<file path="config.mk">
export PLATFORM = asap7
export DESIGN_NAME = dtw_ref_rd_arbiter
export DESIGN_NICKNAME = d
export VERILOG_FILES = /design/src/rtl/dtw_ref_arb_pkg.sv /design/src/rtl/dtw_rr_arbiter.sv /design/src/rtl/dtw_ref_rd_arbiter.sv
export SDC_FILE = /design/constraint.sdc
export NUM_CORES = 1
export LEC_CHECK = 0
export BUFFER_PORTS_ARGS = -buffer_cell BUFx4_ASAP7_75t_R
export CORE_UTILIZATION = 35
export CORNER = TC
export DETAILED_ROUTE_END_ITERATION = 7
export PLACE_DENSITY = 0.7
export SETUP_SLACK_MARGIN = 30.0
export SYNTH_ARGS = -nofsm -noshare
export SYNTH_HDL_FRONTEND = slang
export SYNTH_SLANG_ARGS = --single-unit
</file>
<file path="constraint.sdc">
# times in ps, capacitances in fF
create_clock -name clk_in -period 1335 [get_ports clk_in]
set_clock_uncertainty 10 [all_clocks]
set_input_delay 133.5 -clock clk_in [delete_from_list [all_inputs] [get_ports clk_in]]
set_output_delay 133.5 -clock clk_in [all_outputs]
set_load 3 [all_outputs]
</file>
<file path="src/rtl/dtw_ref_arb_pkg.sv">
// rtl/dtw_ref_arb_pkg.sv - shared types and constants for the DTW reference read arbiter
package dtw_ref_arb_pkg;

  localparam int RSP_LATENCY  = 2;
  localparam int MAX_ID_WIDTH = 4;

  function automatic int id_width(input int n);
    return (n <= 2) ? 1 : $clog2(n);
  endfunction

  // Tag carried alongside the memory read so the response can be routed back.
  typedef struct packed {
    logic                    valid;
    logic [MAX_ID_WIDTH-1:0] id;
    logic                    oob;
  } pipe_tag_t;

endpackage

</file>
<file path="src/rtl/dtw_rr_arbiter.sv">
// rtl/dtw_rr_arbiter.sv - generic round-robin arbiter with its own priority pointer
module dtw_rr_arbiter
  import dtw_ref_arb_pkg::*;
#(
  parameter int NUM_REQ  = 4,
  parameter int ID_WIDTH = id_width(NUM_REQ)
) (
  input  logic                clk_i,
  input  logic                rst_i,
  input  logic [NUM_REQ-1:0]  req_i,
  input  logic                advance_i,
  output logic [NUM_REQ-1:0]  gnt_o,
  output logic [ID_WIDTH-1:0] idx_o
);

  logic [ID_WIDTH-1:0] ptr_q, ptr_d;
  logic                found;
  int                  j;

  // Circular search starting at the pointer; first requester found wins.
  always_comb begin
    gnt_o = '0;
    idx_o = '0;
    found = 1'b0;
    j     = 0;
    for (int k = 0; k < NUM_REQ; k++) begin
      j = int'(ptr_q) + k;
      if (j >= NUM_REQ) j = j - NUM_REQ;
      if (!found && req_i[j]) begin
        found    = 1'b1;
        gnt_o[j] = 1'b1;
        idx_o    = ID_WIDTH'(j);
      end
    end
  end

  always_comb begin
    ptr_d = ptr_q;
    if (advance_i) begin
      ptr_d = (int'(idx_o) == NUM_REQ - 1) ? '0 : idx_o + 1'b1;
    end
  end

  always_ff @(posedge clk_i or posedge rst_i) begin
    if (rst_i) begin
      ptr_q <= '0;
    end else begin
      ptr_q <= ptr_d;
    end
  end

endmodule

</file>
<file path="src/rtl/dtw_ref_rd_arbiter.sv">
// rtl/dtw_ref_rd_arbiter.sv - shares the reference memory read port among DTW cores
module dtw_ref_rd_arbiter
  import dtw_ref_arb_pkg::*;
#(
  parameter int NUM_REQ          = 4,
  parameter int DATA_WIDTH       = 16,
  parameter int REFMEM_PTR_WIDTH = 20,
  parameter int ID_WIDTH         = id_width(NUM_REQ)
) (
  input  logic                                clk_in,
  input  logic                                rst_in,
  input  logic                                enable_in,
  input  logic [REFMEM_PTR_WIDTH-1:0]         ref_len_in,
  input  logic [NUM_REQ-1:0]                  req_valid_in,
  input  logic [NUM_REQ*REFMEM_PTR_WIDTH-1:0] req_addr_in,
  output logic [NUM_REQ-1:0]                  req_ready_out,
  output logic [NUM_REQ-1:0]                  rsp_valid_out,
  output logic [DATA_WIDTH-1:0]               rsp_data_out,
  output logic                                rsp_err_out,
  output logic [REFMEM_PTR_WIDTH-1:0]         mem_addr_out,
  input  logic [DATA_WIDTH-1:0]               mem_data_in,
  output logic                                busy_out,
  output logic [ID_WIDTH-1:0]                 dbg_grant_out
);

  logic [NUM_REQ-1:0]          req_masked;
  logic [NUM_REQ-1:0]          gnt;
  logic [ID_WIDTH-1:0]         gnt_idx;
  logic                        gnt_any;
  logic [REFMEM_PTR_WIDTH-1:0] gnt_addr;
  logic                        gnt_oob;

  pipe_tag_t                   s1_d, s1_q, s2_q;
  logic [REFMEM_PTR_WIDTH-1:0] mem_addr_q;
  logic [ID_WIDTH-1:0]         dbg_grant_q;

  // Reset also masks requests so the grant outputs drop the instant reset asserts.
  assign req_masked = req_valid_in & {NUM_REQ{enable_in & ~rst_in}};
  assign gnt_any    = |gnt;

  dtw_rr_arbiter #(
    .NUM_REQ  (NUM_REQ),
    .ID_WIDTH (ID_WIDTH)
  ) u_rr (
    .clk_i     (clk_in),
    .rst_i     (rst_in),
    .req_i     (req_masked),
    .advance_i (gnt_any),
    .gnt_o     (gnt),
    .idx_o     (gnt_idx)
  );

  always_comb begin
    gnt_addr   = req_addr_in[int'(gnt_idx)*REFMEM_PTR_WIDTH +: REFMEM_PTR_WIDTH];
    gnt_oob    = (gnt_addr >= ref_len_in);
    s1_d       = '0;
    s1_d.valid = gnt_any;
    s1_d.id    = MAX_ID_WIDTH'(gnt_idx);
    s1_d.oob   = gnt_oob;
  end

  always_ff @(posedge clk_in or posedge rst_in) begin
    if (rst_in) begin
      s1_q        <= '0;
      s2_q        <= '0;
      mem_addr_q  <= '0;
      dbg_grant_q <= '0;
    end else begin
      s1_q <= s1_d;
      s2_q <= s1_q;
      if (gnt_any) begin
        mem_addr_q  <= gnt_addr;
        dbg_grant_q <= gnt_idx;
      end
    end
  end

  // Stage-2 tag lines up with the memory's registered read data.
  always_comb begin
    rsp_valid_out = '0;
    for (int i = 0; i < NUM_REQ; i++) begin
      rsp_valid_out[i] = s2_q.valid && (s2_q.id == MAX_ID_WIDTH'(i));
    end
  end

  assign rsp_data_out  = (s2_q.valid && !s2_q.oob) ? mem_data_in : '0;
  assign rsp_err_out   = s2_q.valid & s2_q.oob;
  assign req_ready_out = gnt;
  assign mem_addr_out  = mem_addr_q;
  assign dbg_grant_out = dbg_grant_q;
  assign busy_out      = ~rst_in & ((|req_valid_in) | s1_q.valid | s2_q.valid);

endmodule
</file>
<file path="asap7_excerpts/config.mk">
# Some lines of asap7/config.mk
# The design's config.mk overrides what is set with ?=.
export DONT_USE_CELLS          = *x1p*_ASAP7* *xp*_ASAP7*
export DONT_USE_CELLS          += SDF* ICG*
export IO_PLACER_H             ?= M4
export IO_PLACER_V             ?= M5
export MIN_ROUTING_LAYER       ?= M2
export MIN_CLK_ROUTING_LAYER   ?= M4
export MAX_ROUTING_LAYER       ?= M7
</file>
<file path="asap7_excerpts/tech.lef">
# Some lines of asap7/lef/asap7_tech_1x_201209.lef
LAYER M2
  TYPE ROUTING ;
  DIRECTION HORIZONTAL ;
  WIDTH 0.018 ;
  PITCH 0.045 0.036 ;
END M2
LAYER M3
  TYPE ROUTING ;
  DIRECTION VERTICAL ;
  PITCH 0.036 ;
  WIDTH 0.018 ;
END M3
LAYER M4
  TYPE ROUTING ;
  DIRECTION HORIZONTAL ;
  PITCH 0.048 ;
  WIDTH 0.024 ;
END M4
LAYER M5
  TYPE ROUTING ;
  DIRECTION VERTICAL ;
  PITCH 0.048 ;
  WIDTH 0.024 ;
END M5
LAYER M6
  TYPE ROUTING ;
  DIRECTION HORIZONTAL ;
  PITCH 0.064 ;
  WIDTH 0.032 ;
END M6
LAYER M7
  TYPE ROUTING ;
  DIRECTION VERTICAL ;
  PITCH 0.064 ;
  WIDTH 0.032 ;
  TYPE ROUTING ;
  DIRECTION VERTICAL ;
END M7
# Some lines of asap7/lef/asap7sc7p5t_28_R_1x_220121a.lef
SITE asap7sc7p5t
  CLASS CORE ;
  SIZE 0.054 BY 0.270 ;
END asap7sc7p5t
</file>
<file path="asap7_excerpts/setRC.tcl">
# Some lines of asap7/setRC.tcl
# Resistance in kohm and capacitance in fF, per um of wire. Final timing uses extracted values instead.
set_layer_rc -layer M2 -resistance 4.62311E-02 -capacitance 1.84542E-01
set_layer_rc -layer M3 -resistance 3.63251E-02 -capacitance 1.53955E-01
set_layer_rc -layer M4 -resistance 2.03083E-02 -capacitance 1.89434E-01
set_layer_rc -layer M5 -resistance 1.93005E-02 -capacitance 1.71593E-01
set_layer_rc -layer M6 -resistance 1.18619E-02 -capacitance 1.76146E-01
set_layer_rc -layer M7 -resistance 1.25311E-02 -capacitance 1.47030E-01
set_wire_rc -signal -resistance 3.23151E-02 -capacitance 1.73323E-01
set_wire_rc -clock -resistance 5.13971E-02 -capacitance 1.44549E-01
</file>
<file path="asap7_excerpts/cells.lib">
/* Parts of the Liberty data used for synthesis and timing (excerpt, values as in the source). It
   holds, for a selection of cell families, the type with the most instances after synthesis. It
   also covers part of the worst setup path after layout. Delay tables are given for some arcs of
   that path. Where several tables fit an arc's edges, the slowest sets its delay; tables that set
   no delay on this path are left out. Further tables are examples, with their first few index
   points only. All files have the units and conditions of the first. Other cells, attributes and
   tables are omitted. */
/* asap7/lib/NLDM/asap7sc7p5t_AO_RVT_TT_nldm_211120.lib.gz */
library (asap7sc7p5t_AO_RVT_TT_nldm_211120) {
  delay_model : table_lookup;
  capacitive_load_unit (1,ff);
  leakage_power_unit : "1pW";
  time_unit : "1ps";
  voltage_unit : "1V";
  nom_temperature : 25;
  nom_voltage : 0.7;
  operating_conditions (PVT_0P7V_25C) {
    process : 1;
    temperature : 25;
    voltage : 0.7;
  }
  lu_table_template (delay_template_7x7_x1) {
    variable_1 : input_net_transition;
    variable_2 : total_output_net_capacitance;
  }
  cell (AO22x1_ASAP7_75t_R) {
    area : 0.13122;
    pin (Y) {
      direction : output;
      function : "(A1 * A2) + (B1 * B2)";
      timing () {
        related_pin : "A1";
        timing_sense : positive_unate;
        timing_type : combinational;
        when : "(A2 * !B1 * B2)";
        cell_rise (delay_template_7x7_x1) {
          index_1 ("5, 10, 20, 40, 80, 160, 320");
          index_2 ("0.72, 1.44, 2.88, 5.76, 11.52, 23.04, 46.08");
          values ( \
            "21.2655, 24.897, 31.2393, 42.9728, 65.8505, 111.322, 202.132", \
            "22.4635, 26.0923, 32.4346, 44.1711, 67.0525, 112.532, 203.335", \
            "24.7992, 28.4197, 34.7649, 46.5083, 69.3926, 114.876, 205.685", \
            "28.8589, 32.519, 38.9193, 50.6946, 73.6018, 119.087, 209.895", \
            "34.9586, 38.7347, 45.2406, 57.0939, 80.0831, 125.608, 216.382", \
            "43.4531, 47.4515, 54.1065, 66.0626, 89.0561, 134.833, 225.542", \
            "54.4437, 58.9018, 65.8942, 78.1087, 101.163, 146.726, 237.723" \
          );
        }
      }
    }
    pin (A1) {
      direction : input;
      capacitance : 0.373286;
    }
    pin (A2) {
      direction : input;
      capacitance : 0.408576;
    }
    pin (B1) {
      direction : input;
      capacitance : 0.396932;
    }
    pin (B2) {
      direction : input;
      capacitance : 0.423442;
    }
  }
}
/* asap7/lib/NLDM/asap7sc7p5t_INVBUF_RVT_TT_nldm_220122.lib.gz */
library (asap7sc7p5t_INVBUF_RVT_TT_nldm_211120) {
  cell (INVx1_ASAP7_75t_R) {
    area : 0.04374;
    leakage_power () {
      value : 51.1588;
    }
    pin (Y) {
      direction : output;
      function : "!A";
    }
    pin (A) {
      direction : input;
      capacitance : 0.619928;
    }
  }
}
/* asap7/lib/NLDM/asap7sc7p5t_OA_RVT_TT_nldm_211120.lib.gz */
library (asap7sc7p5t_OA_RVT_TT_nldm_211120) {
  power_lut_template (power_template_7x7_x1) {
    variable_1 : input_transition_time;
    variable_2 : total_output_net_capacitance;
  }
  cell (OA211x2_ASAP7_75t_R) {
    area : 0.11664;
    leakage_power () {
      value : 158.446;
    }
    pin (Y) {
      direction : output;
      function : "(A1 * B * C) + (A2 * B * C)";
      internal_power () {
        related_pin : "C";
        when : "(!A1 * A2 * B)";
        rise_power (power_template_7x7_x1) {
          index_1 ("5, 10, 20");
          index_2 ("1.44, 2.88, 5.76");
          values ( \
            "0.182451, 0.188444, 0.196101", \
            "0.18054, 0.186668, 0.194851", \
            "0.179179, 0.184837, 0.192528" \
          );
        }
      }
    }
    pin (A1) {
      direction : input;
      capacitance : 0.488092;
    }
    pin (A2) {
      direction : input;
      capacitance : 0.516908;
    }
    pin (B) {
      direction : input;
      capacitance : 0.393812;
    }
    pin (C) {
      direction : input;
      capacitance : 0.404454;
    }
  }
}
/* asap7/lib/NLDM/asap7sc7p5t_SEQ_RVT_TT_nldm_220123.lib */
library (asap7sc7p5t_SEQ_RVT_TT_nldm_220123) {
  lu_table_template (delay_template_7x7) {
    variable_1 : input_net_transition;
    variable_2 : total_output_net_capacitance;
  }
  cell (DFFASRHQNx1_ASAP7_75t_R) {
    area : 0.37908;
    pin (QN) {
      direction : output;
      function : "IQN";
      timing () {
        related_pin : "CLK";
        timing_sense : non_unate;
        timing_type : rising_edge;
        cell_fall (delay_template_7x7) {
          index_1 ("5, 10, 20, 40, 80, 160, 320");
          index_2 ("0.72, 1.44, 2.88, 5.76, 11.52, 23.04, 46.08");
          values ( \
            "52.3163, 58.133, 67.2161, 80.6453, 102.26, 141.037, 216.121", \
            "54.0278, 59.8579, 68.9454, 82.3745, 103.994, 142.767, 217.848", \
            "57.3852, 63.2169, 72.3062, 85.7377, 107.359, 146.133, 221.215", \
            "63.0432, 68.8819, 77.9739, 91.4094, 113.046, 151.79, 226.828", \
            "71.2421, 77.1001, 86.1947, 99.6339, 121.274, 160.028, 235.072", \
            "82.509, 88.3227, 97.4044, 110.844, 132.466, 171.227, 246.26", \
            "97.6352, 103.419, 112.47, 125.896, 147.549, 186.348, 261.403" \
          );
        }
      }
    }
    pin (CLK) {
      direction : input;
      capacitance : 0.462899;
    }
    pin (D) {
      direction : input;
      capacitance : 0.561679;
    }
    pin (RESETN) {
      direction : input;
      capacitance : 0.73979;
    }
    pin (SETN) {
      direction : input;
      capacitance : 1.07945;
    }
    ff (IQN,IQNN) {
      clear : "!SETN";
      clocked_on : "CLK";
      next_state : "!D";
      preset : "!RESETN";
    }
  }
}
/* asap7/lib/NLDM/asap7sc7p5t_SIMPLE_RVT_TT_nldm_211120.lib.gz */
library (asap7sc7p5t_SIMPLE_RVT_TT_nldm_211120) {
  lu_table_template (delay_template_7x7_x1) {
    variable_1 : input_net_transition;
    variable_2 : total_output_net_capacitance;
  }
  cell (AND2x2_ASAP7_75t_R) {
    area : 0.08748;
    leakage_power () {
      value : 149.786;
    }
    pin (Y) {
      direction : output;
      function : "(A * B)";
    }
    pin (A) {
      direction : input;
      capacitance : 0.483326;
    }
    pin (B) {
      direction : input;
      capacitance : 0.526322;
    }
  }
  cell (AND4x1_ASAP7_75t_R) {
    area : 0.10206;
    pin (Y) {
      direction : output;
      function : "(A * B * C * D)";
      timing () {
        related_pin : "D";
        timing_sense : positive_unate;
        timing_type : combinational;
        cell_rise (delay_template_7x7_x1) {
          index_1 ("5, 10, 20, 40, 80, 160, 320");
          index_2 ("0.72, 1.44, 2.88, 5.76, 11.52, 23.04, 46.08");
          values ( \
            "29.5886, 33.749, 40.7354, 53.0173, 76.1411, 121.677, 212.504", \
            "30.4969, 34.6569, 41.6379, 53.9234, 77.0467, 122.586, 213.414", \
            "32.0554, 36.2086, 43.1849, 55.4628, 78.6047, 124.145, 214.974", \
            "34.6562, 38.8643, 45.865, 58.1706, 81.3226, 126.866, 217.701", \
            "38.5655, 42.8539, 50.0161, 62.5208, 85.8363, 131.424, 222.226", \
            "44.3207, 48.7929, 56.1568, 68.806, 92.2608, 138.17, 229.015", \
            "52.2976, 57.1565, 64.9363, 77.9742, 101.703, 147.589, 238.849" \
          );
        }
      }
    }
    pin (A) {
      direction : input;
      capacitance : 0.59462;
    }
    pin (B) {
      direction : input;
      capacitance : 0.552521;
    }
    pin (C) {
      direction : input;
      capacitance : 0.549304;
    }
    pin (D) {
      direction : input;
      capacitance : 0.567779;
    }
  }
}
</file>
Yosys cells after proc, flatten, opt, wreduce, memory -nomap -nowiden
Cells that the tools add are included.
{ "word_totals": {"output_inout_bits": 48, "input_bits": 123, "register_bits": 32} }
{ "classes": {"shift": 1, "n_mux": 37, "reduce_logical": 19, "magnitude_cmp": 13, "addsub": 8, "n_eq_ne": 4, "bitwise": 10, "n_mul": 1} }
{ "ops": {"columns": ["op", "n"], "rows": [
  ["greater-or-equal comparator 32 x 1 -> 1 bit, second input constant", 4],
  ["less-than comparator 32 x 4 -> 1 bit, second input constant", 4],
  ["2-to-1 mux 32 bit", 4],
  ["greater-or-equal comparator 32 x 4 -> 1 bit, second input constant", 3],
  ["subtractor 32 x 4 -> 32 bit, second input constant", 3],
  ["indexed part select 80 x 8 -> 20 bit", 1],
  ["greater-or-equal comparator 20 bit", 1],
  ["2-to-1 mux 16 bit", 1],
  ["2-to-1 mux 4 bit", 4],
  ["2-to-1 mux 1 bit", 15],
  ["logical AND 1 bit", 12],
  ["bitwise OR 4 bit", 3],
  ["2-to-1 mux 2 bit", 5],
  ["binary-select mux 1 bit (select 2 bit)", 4],
  ["demux 1 bit (select 2 bit)", 4],
  ["OR reduction 4 bit", 2],
  ["adder 2 x 2 -> 3 bit, second input constant", 2],
  ["multiplier 2 x 3 -> 5 bit, second input constant", 1],
  ["bitwise AND 4 bit", 1],
  ["== test 2 x 1 -> 1 bit, second input constant", 2],
  ["== test 2 bit, second input constant", 2],
  ["zero test 1 bit", 4],
  ["zero test 4 bit", 1],
  ["subtractor 2 x 3 -> 4 bit, second input constant", 1],
  ["6 further kinds", 9]
]} }

Longest topological paths before layout
{ "logic_depth": {"word_depth": 19, "ltp_mapped": 16, "mapped_depth_nobuf": 13} }

Modules after synthesis
A second synthesis with hierarchy kept.
{ "hier_totals": {"cells_unflattened": 371, "area_unflattened_um2": 43.303} }
{ "modules_own_cells": {"columns": ["mod", "seq_area_each_um2", "area_each_um2", "n_inst", "cells_each"], "rows": [
  ["dtw_ref_rd_arbiter", 11.372, 39.847, 1, 341],
  ["dtw_rr_arbiter", 0.758, 3.455, 1, 30]
]} }

Worst setup path after synthesis
Ideal clock, no wire load.
{ "synth_path": {"kind": "input to output", "start": "input port rst_in", "end": "output port req_ready_out[3]", "t_arrival_ps": 530.6, "slack_ps": 660.9, "stages": 10, "cell_sequence": "INVx1 -> AND3x1 -> AO22x1 -> OR4x1 -> AND4x1 -> BUFx2 -> INVx3 -> BUFx3 -> BUFx4f -> AND2x2"} }
{ "synth_via": {"elab_chain_len": 16, "elab_cells_between_ends": 31} }
{ "synth_rtl": {"columns": ["element", "line_no", "rtl"], "rows": [
  ["start, declared", "dtw_ref_rd_arbiter.sv:11", "input logic rst_in,"],
  ["NOT 1 bit (*)", "dtw_ref_rd_arbiter.sv:38", "assign req_masked = req_valid_in & {NUM_REQ{enable_in & ~rst_in}};"],
  ["bitwise AND 1 bit (*)", "dtw_ref_rd_arbiter.sv:38", null],
  ["bitwise AND 4 bit (*)", "dtw_ref_rd_arbiter.sv:38", null],
  ["binary-select mux 1 bit (select 2 bit)", "dtw_rr_arbiter.sv:29", "if (!found && req_i[j]) begin"],
  ["2-to-1 mux 1 bit (not written as such) (2 in a row)", "dtw_rr_arbiter.sv:29", null],
  ["2-to-1 mux 1 bit", "dtw_rr_arbiter.sv:29", null],
  ["zero test 1 bit", "dtw_rr_arbiter.sv:29", null],
  ["logical AND 1 bit", "dtw_rr_arbiter.sv:29", null],
  ["2-to-1 mux 1 bit", "dtw_rr_arbiter.sv:29", null],
  ["zero test 1 bit", "dtw_rr_arbiter.sv:29", null],
  ["logical AND 1 bit", "dtw_rr_arbiter.sv:29", null],
  ["2-to-1 mux 1 bit", "dtw_rr_arbiter.sv:29", null],
  ["zero test 1 bit", "dtw_rr_arbiter.sv:29", null],
  ["logical AND 1 bit", "dtw_rr_arbiter.sv:29", null],
  ["2-to-1 mux 4 bit (*)", "dtw_rr_arbiter.sv:29", null],
  ["end, declared", "dtw_ref_rd_arbiter.sv:16", "output logic [NUM_REQ-1:0] req_ready_out,"]
]} }
Mark *: on every way between the ends. The rest lies on a longest branch, timed or not. The select of a mux whose other input is x is not followed.

Final worst setup path
{ "layout_path": {"start": "register u_rr.ptr_q[0]", "end": "output port req_ready_out[3]"} }
{ "layout_via": {"elab_chain_len": 15, "elab_cells_between_ends": 63} }
{ "layout_rtl": {"columns": ["element", "line_no", "rtl"], "rows": [
  ["start, declared", "dtw_rr_arbiter.sv:16", "logic [ID_WIDTH-1:0] ptr_q, ptr_d;"],
  ["start signal, assigned", "dtw_rr_arbiter.sv:48", "ptr_q <= ptr_d;"],
  ["parallel branches: the longest is 14 deep, another holds subtractor 32 x 4 -> 32 bit", null, null],
  ["2-to-1 mux 4 bit (*)", "dtw_rr_arbiter.sv:29", null]
]} }
Mark *: on every way between the ends. The select of a mux whose other input is x is not followed.

The excerpt's cells in the synthesized netlist
{ "synth_cells_by_type": {"columns": ["cell", "n", "area_um2"], "rows": [
  ["INVx1", 44, 1.925],
  ["AND2x2", 37, 3.237],
  ["OA211x2", 36, 4.199],
  ["DFFASRHQNx1", 32, 12.131],
  ["AND4x1", 5, 0.510],
  ["AO22x1", 2, 0.262],
  ["other types (35)", 232, 25.705],
  ["all cells", 388, 47.968]
]} }

Worst setup path after layout, arc by arc
Extracted parasitics: loads include the wires, and delays are computed at the effective capacitance, not at the whole load.
{ "layout_path_start": {"kind": "register to output", "launch_clk_at_ps": 54.4} }
{ "layout_arcs": {"columns": ["cell", "pins", "edge_in_out", "input_wire_delay_ps", "input_slew_ps", "fanout", "output_load_fF", "cell_delay_ps", "t_out_ps"], "rows": [
  ["DFFASRHQNx1", "CLK->QN", "rise->fall", 0.0, 20.4, 11, 9.45, 98.2, 152.6],
  ["INVx1", "A->Y", "fall->rise", 2.7, 86.2, 3, 1.90, 32.4, 187.7],
  ["BUFx3", "A->Y", "rise->rise", 0.1, 38.3, 39, 25.61, 48.8, 236.5],
  ["AO21x1", "A1->Y", "rise->rise", 1.1, 89.7, 3, 3.17, 39.1, 276.7],
  ["AO22x1", "A1->Y", "rise->rise", 0.3, 33.6, 4, 2.78, 37.1, 314.1],
  ["OR4x1", "B->Y", "rise->rise", 0.1, 30.5, 1, 0.78, 21.3, 335.5],
  ["AND4x1", "D->Y", "rise->rise", 0.1, 10.9, 15, 16.90, 97.0, 432.6],
  ["INVx3", "A->Y", "rise->fall", 2.1, 161.3, 37, 36.87, 87.1, 521.8],
  ["AND2x2", "A->Y", "fall->fall", 12.7, 138.3, 2, 2.30, 54.3, 588.8],
  ["BUFx4", "A->Y", "fall->fall", 0.3, 17.1, 1, 3.19, 30.7, 619.8]
]} }
{ "layout_capture": {"t_arrival_ps": 620.1, "required_time_ps": 1191.5, "slack_ps": 571.4} }

==> results.sh <==
export IMPL_tritoncts_num_buffers=5
export IMPL_postCtsHoldBufs=0
export IMPL_seqPwrFrac=0.171
export IMPL_detailed_route_wire_length_um=1371
export IMPL_setup_violations=0
export IMPL_place_inst=649
export IMPL_path_cells="INVx1 > BUFx3 > AO21x1 > AO22x1 > OR4x1 > AND4x1 > INVx3 > AND2x2 > BUFx4"
export IMPL_post_dp_hpwl_um=1129
export IMPL_drv_slew=0
export IMPL_post_cts_resize_count=0
export IMPL_switching_share=0.4575
export IMPL_max_clock_path_buffers=2
export IMPL_number_of_buffers_added_on_ports=170
export IMPL_power_density_mw_per_mm2=5299
export IMPL_gr_max_usage_layer="M2"
export IMPL_start_util=0.3542
export IMPL_floorplan_io_pins=171
export IMPL_cts_max_level=2
export IMPL_hold_viol_final=0
export IMPL_critical_path_startpoint="u_rr.ptr_q[0]$_DFFE_PP0P_"
export IMPL_slew_at_the_pin_closest_to_its_max_slew_limit_ps=210.8
export IMPL_drt_vias_per_instance=6.737
export IMPL_netlist_cell_type_count=41
export IMPL_vdd_ir_drop_max_uv=1391
export IMPL_final_min_clock_period_ps=763.6
export IMPL_critical_path_reg2reg_startpoint="u_rr.ptr_q[0]$_DFFE_PP0P_"
export IMPL_synthToLayoutAreaGrowth_pct=41.37
export IMPL_post_placement_setup_slack_ps=558.1
export IMPL_clockPowerShare=0.061
export IMPL_global_route_usage_m2=0.1931
export IMPL_globalplace_congestion=0.6053
export IMPL_timing_setup_tns_ps=0
export IMPL_fraction_of_the_yosys_area_taken_by_sequential_cells=0.2529
export IMPL_power_report_internal_total_w=0.0001949
export IMPL_layout_worst_path_cycle_share=0.5720
export IMPL_final_net_count=693
export IMPL_fmax_mhz=1310
export IMPL_crit_required_ps=1192
export IMPL_m3_usage=0.1529
export IMPL_synth_cells=388
export IMPL_post_route_drc_count=0
export IMPL_synth_async_sr_flop_share=1.000
export IMPL_die_height_um=13.71
export IMPL_netlist_area_um2=47.97
export IMPL_crit_path_max_incr_delay_ps=98
export IMPL_maximum_number_of_pins_on_one_net_before_global_route_repair=40
export IMPL_rrSetupSlack_ps=600
export IMPL_cts_clk_slew_worst_paths_ps=20
export IMPL_critPathCaptureType="primary output"
export IMPL_route_detailed_wl_per_inst_um=2.087
export IMPL_timing_slew_headroom=0.3412
export IMPL_min_path_type="register to register"
export IMPL_share_comb_of_total_power=0.768
export IMPL_netSwitchingPower_w=0.0001644
export IMPL_synthesized_area_divided_by_synthesized_cell_count_um2=0.1236
export IMPL_p_leak_nw=54.70
export IMPL_core_area_um2=135.4
export IMPL_die_footprint_um2=187.9
export IMPL_grt_m4_use=0.04995
export IMPL_critical_path_reg2reg_endpoint="s1_q[0]$_DFF_PP0_"
export IMPL_numClockSinks=32
export IMPL_grt_setup_unrepaired="no"
export IMPL_total_power_w=0.0003593
export IMPL_ys_flop_type="DFFASRHQNx1_ASAP7_75t_R"
export IMPL_worstSkewPairLatency_ps=55
export IMPL_post_route_cells_drive_above_1_share=0.5306
export IMPL_critPathArrivalTime_ps=620
export IMPL_worst_setup_path_start_kind="register"
export IMPL_cts_tree="done"
export IMPL_drt_pass1_iterations=4
export IMPL_die_w_um=13.71
export IMPL_clockRootBuffer="BUFx4_ASAP7_75t_R"
export IMPL_fill_cells=741
export IMPL_grt_overflow=0
export IMPL_drtAntennaViolNets=0
export IMPL_timing_final_ws_setup_ps=571.4
export IMPL_outcome="finished, final reports clean"
export IMPL_finish_cell_count_without_fillers=657
export IMPL_final_util=0.5008
export IMPL_first_pass_grt_wire_length_um=2148
export IMPL_grtUsageTotal=0.08762
export IMPL_yosys_register_bits=32
export IMPL_critical_path_start_end_classification="register to primary output"
export IMPL_crit_end="req_ready_out[3]"
export IMPL_maxCapViolCount=0
export IMPL_first_global_vias=4296
export IMPL_placementRows=43
export IMPL_yosys_warnings=1
export IMPL_timing_critical_path_fanout_max=39
export IMPL_worst_r2r_path_depth=14
export IMPL_detailedRoute_firstIterationViolations=120
export IMPL_cts_setup_buffers=0
export IMPL_n_antenna_cell=0
export IMPL_routed_vias=4426
export IMPL_cpMaxStageDelayCell="DFFASRHQNx1_ASAP7_75t_R"
## power by group through the flow
stage / combinational, W / clock (W) / sequential [W]
floorplan: 0.000231 / 0 / 0.0000580
global placement: 0.000274 / 0 / 0.0000621
detailed placement: 0.000277 / 0 / 0.0000623
CTS: 0.000277 / 0.0000220 / 0.0000615
global route: 0.000289 / 0.0000230 / 0.0000625
finish: 0.000276 / 0.0000219 / 0.0000615
## synth_stat cells (2+ instances only)
cell type / count / area share
AND2x2_ASAP7_75t_R: 37 / 0.067
AND3x1_ASAP7_75t_R: 23 / 0.042
AND4x1_ASAP7_75t_R: 5 / 0.011
AO211x2_ASAP7_75t_R: 6 / 0.029
AO21x1_ASAP7_75t_R: 34 / 0.062
AO22x1_ASAP7_75t_R: 2 / 0.0055
AOI211x1_ASAP7_75t_R: 13 / 0.047
AOI21x1_ASAP7_75t_R: 18 / 0.044
AOI22x1_ASAP7_75t_R: 4 / 0.012
BUFx2_ASAP7_75t_R: 20 / 0.030
BUFx3_ASAP7_75t_R: 2 / 0.0036
BUFx4f_ASAP7_75t_R: 3 / 0.0073
BUFx6f_ASAP7_75t_R: 4 / 0.012
DFFASRHQNx1_ASAP7_75t_R: 32 / 0.25
INVx1_ASAP7_75t_R: 44 / 0.040
INVx2_ASAP7_75t_R: 2 / 0.0024
MAJx2_ASAP7_75t_R: 5 / 0.014
NAND2x1_ASAP7_75t_R: 10 / 0.018
NOR2x1_ASAP7_75t_R: 4 / 0.0073
OA211x2_ASAP7_75t_R: 36 / 0.088
OA21x2_ASAP7_75t_R: 11 / 0.023
OAI21x1_ASAP7_75t_R: 17 / 0.041
OAI22x1_ASAP7_75t_R: 3 / 0.0091
OR2x2_ASAP7_75t_R: 6 / 0.011
OR3x1_ASAP7_75t_R: 15 / 0.027
OR4x1_ASAP7_75t_R: 6 / 0.013
OR5x1_ASAP7_75t_R: 2 / 0.0049
XNOR2x2_ASAP7_75t_R: 11 / 0.037
## flip-flops by register name, summed over array words and instances, names as in the netlist
name,count
mem_addr_out,20
s1_q,4
u_rr.ptr_q,2
s2_q,4
dbg_grant_out,2
## final cells by class
| type | instances | area (um^2) | area share |
|---|---|---|---|
| inverter | 47 | 2.114 | 0.03118 |
| sequential | 32 | 12.13 | 0.1789 |
| multi-input combinational | 279 | 31.11 | 0.4588 |
| clock buffer | 7 | 0.8602 | 0.01269 |
| tap | 86 | 2.508 | 0.03698 |
| clock inverter | 1 | 0.07290 | 0.001075 |
| timing repair buffer | 173 | 17.61 | 0.2597 |
| tie | 32 | 1.400 | 0.02064 |
## how the worst min path moves through the flow
| stage | from | end | slack (ps) | depth (start not counted) |
|---|---|---|---|---|
| 2_1_floorplan | s1_q[0]$_DFF_PP0_ | s2_q[0]$_DFF_PP0_ | 37 | 1 |
| 3_3_place_gp | s1_q[2]$_DFF_PP0_ | s2_q[2]$_DFF_PP0_ | 37 | 1 |
| 3_5_place_dp | s1_q[2]$_DFF_PP0_ | s2_q[2]$_DFF_PP0_ | 38 | 1 |
| 4_1_cts | s1_q[1]$_DFF_PP0_ | s2_q[1]$_DFF_PP0_ | 36 | 1 |
| 5_1_grt | s1_q[1]$_DFF_PP0_ | s2_q[1]$_DFF_PP0_ | 37 | 1 |
| 6_report | s1_q[1]$_DFF_PP0_ | s2_q[1]$_DFF_PP0_ | 36 | 1 |
## metrics by stage
step           hold WS (ps)  instance area, um^2
2_1_floorplan         36.63                49.32
3_3_place_gp          36.87                66.88
3_5_place_dp          38.18                66.88
4_1_cts               35.64                67.81
5_1_grt               36.51                67.81
6_report              36.15                67.81
## logic make-up after synthesis
logic type | share of synthesized area
adders and majority gates | 0.01368
buffers and inverters | 0.09757
xor gates and xnor gates | 0.04012
other | 0.0009119
DFF | 0.2529
AOI/OAI and AO/OA | 0.3848
and+or+nand+nor | 0.2100
## cell usage in the layout, fill, tap and decap left out, drive strengths merged, types with 11 or more instances in the layout
cell and n:
AND2 38, AND3 23, AO21 35, AOI21 18, AOI211 13, BUF 180
DFFASRHQN 32, INV 48, NAND2 11, OA21 11, OA211 36, OAI21 17
OR3 15, TIEHI 32, XNOR2 11
## routing by layer
metal	vias up	wire, um
M3	339	583
M1	1718	-
M7	-	0
M5	0	82
M2	2284	504
M6	0	0
M4	85	201
## critical path: cells and delay by family (launching register included)
kind / cells / cell delay [ps]
flip-flops: 1 / 98
buffers and inverters: 4 / 199
AO/OA/AOI/OAI: 2 / 76
AND/OR/NAND/NOR: 3 / 173
Power figures use the tool's default switching activity.
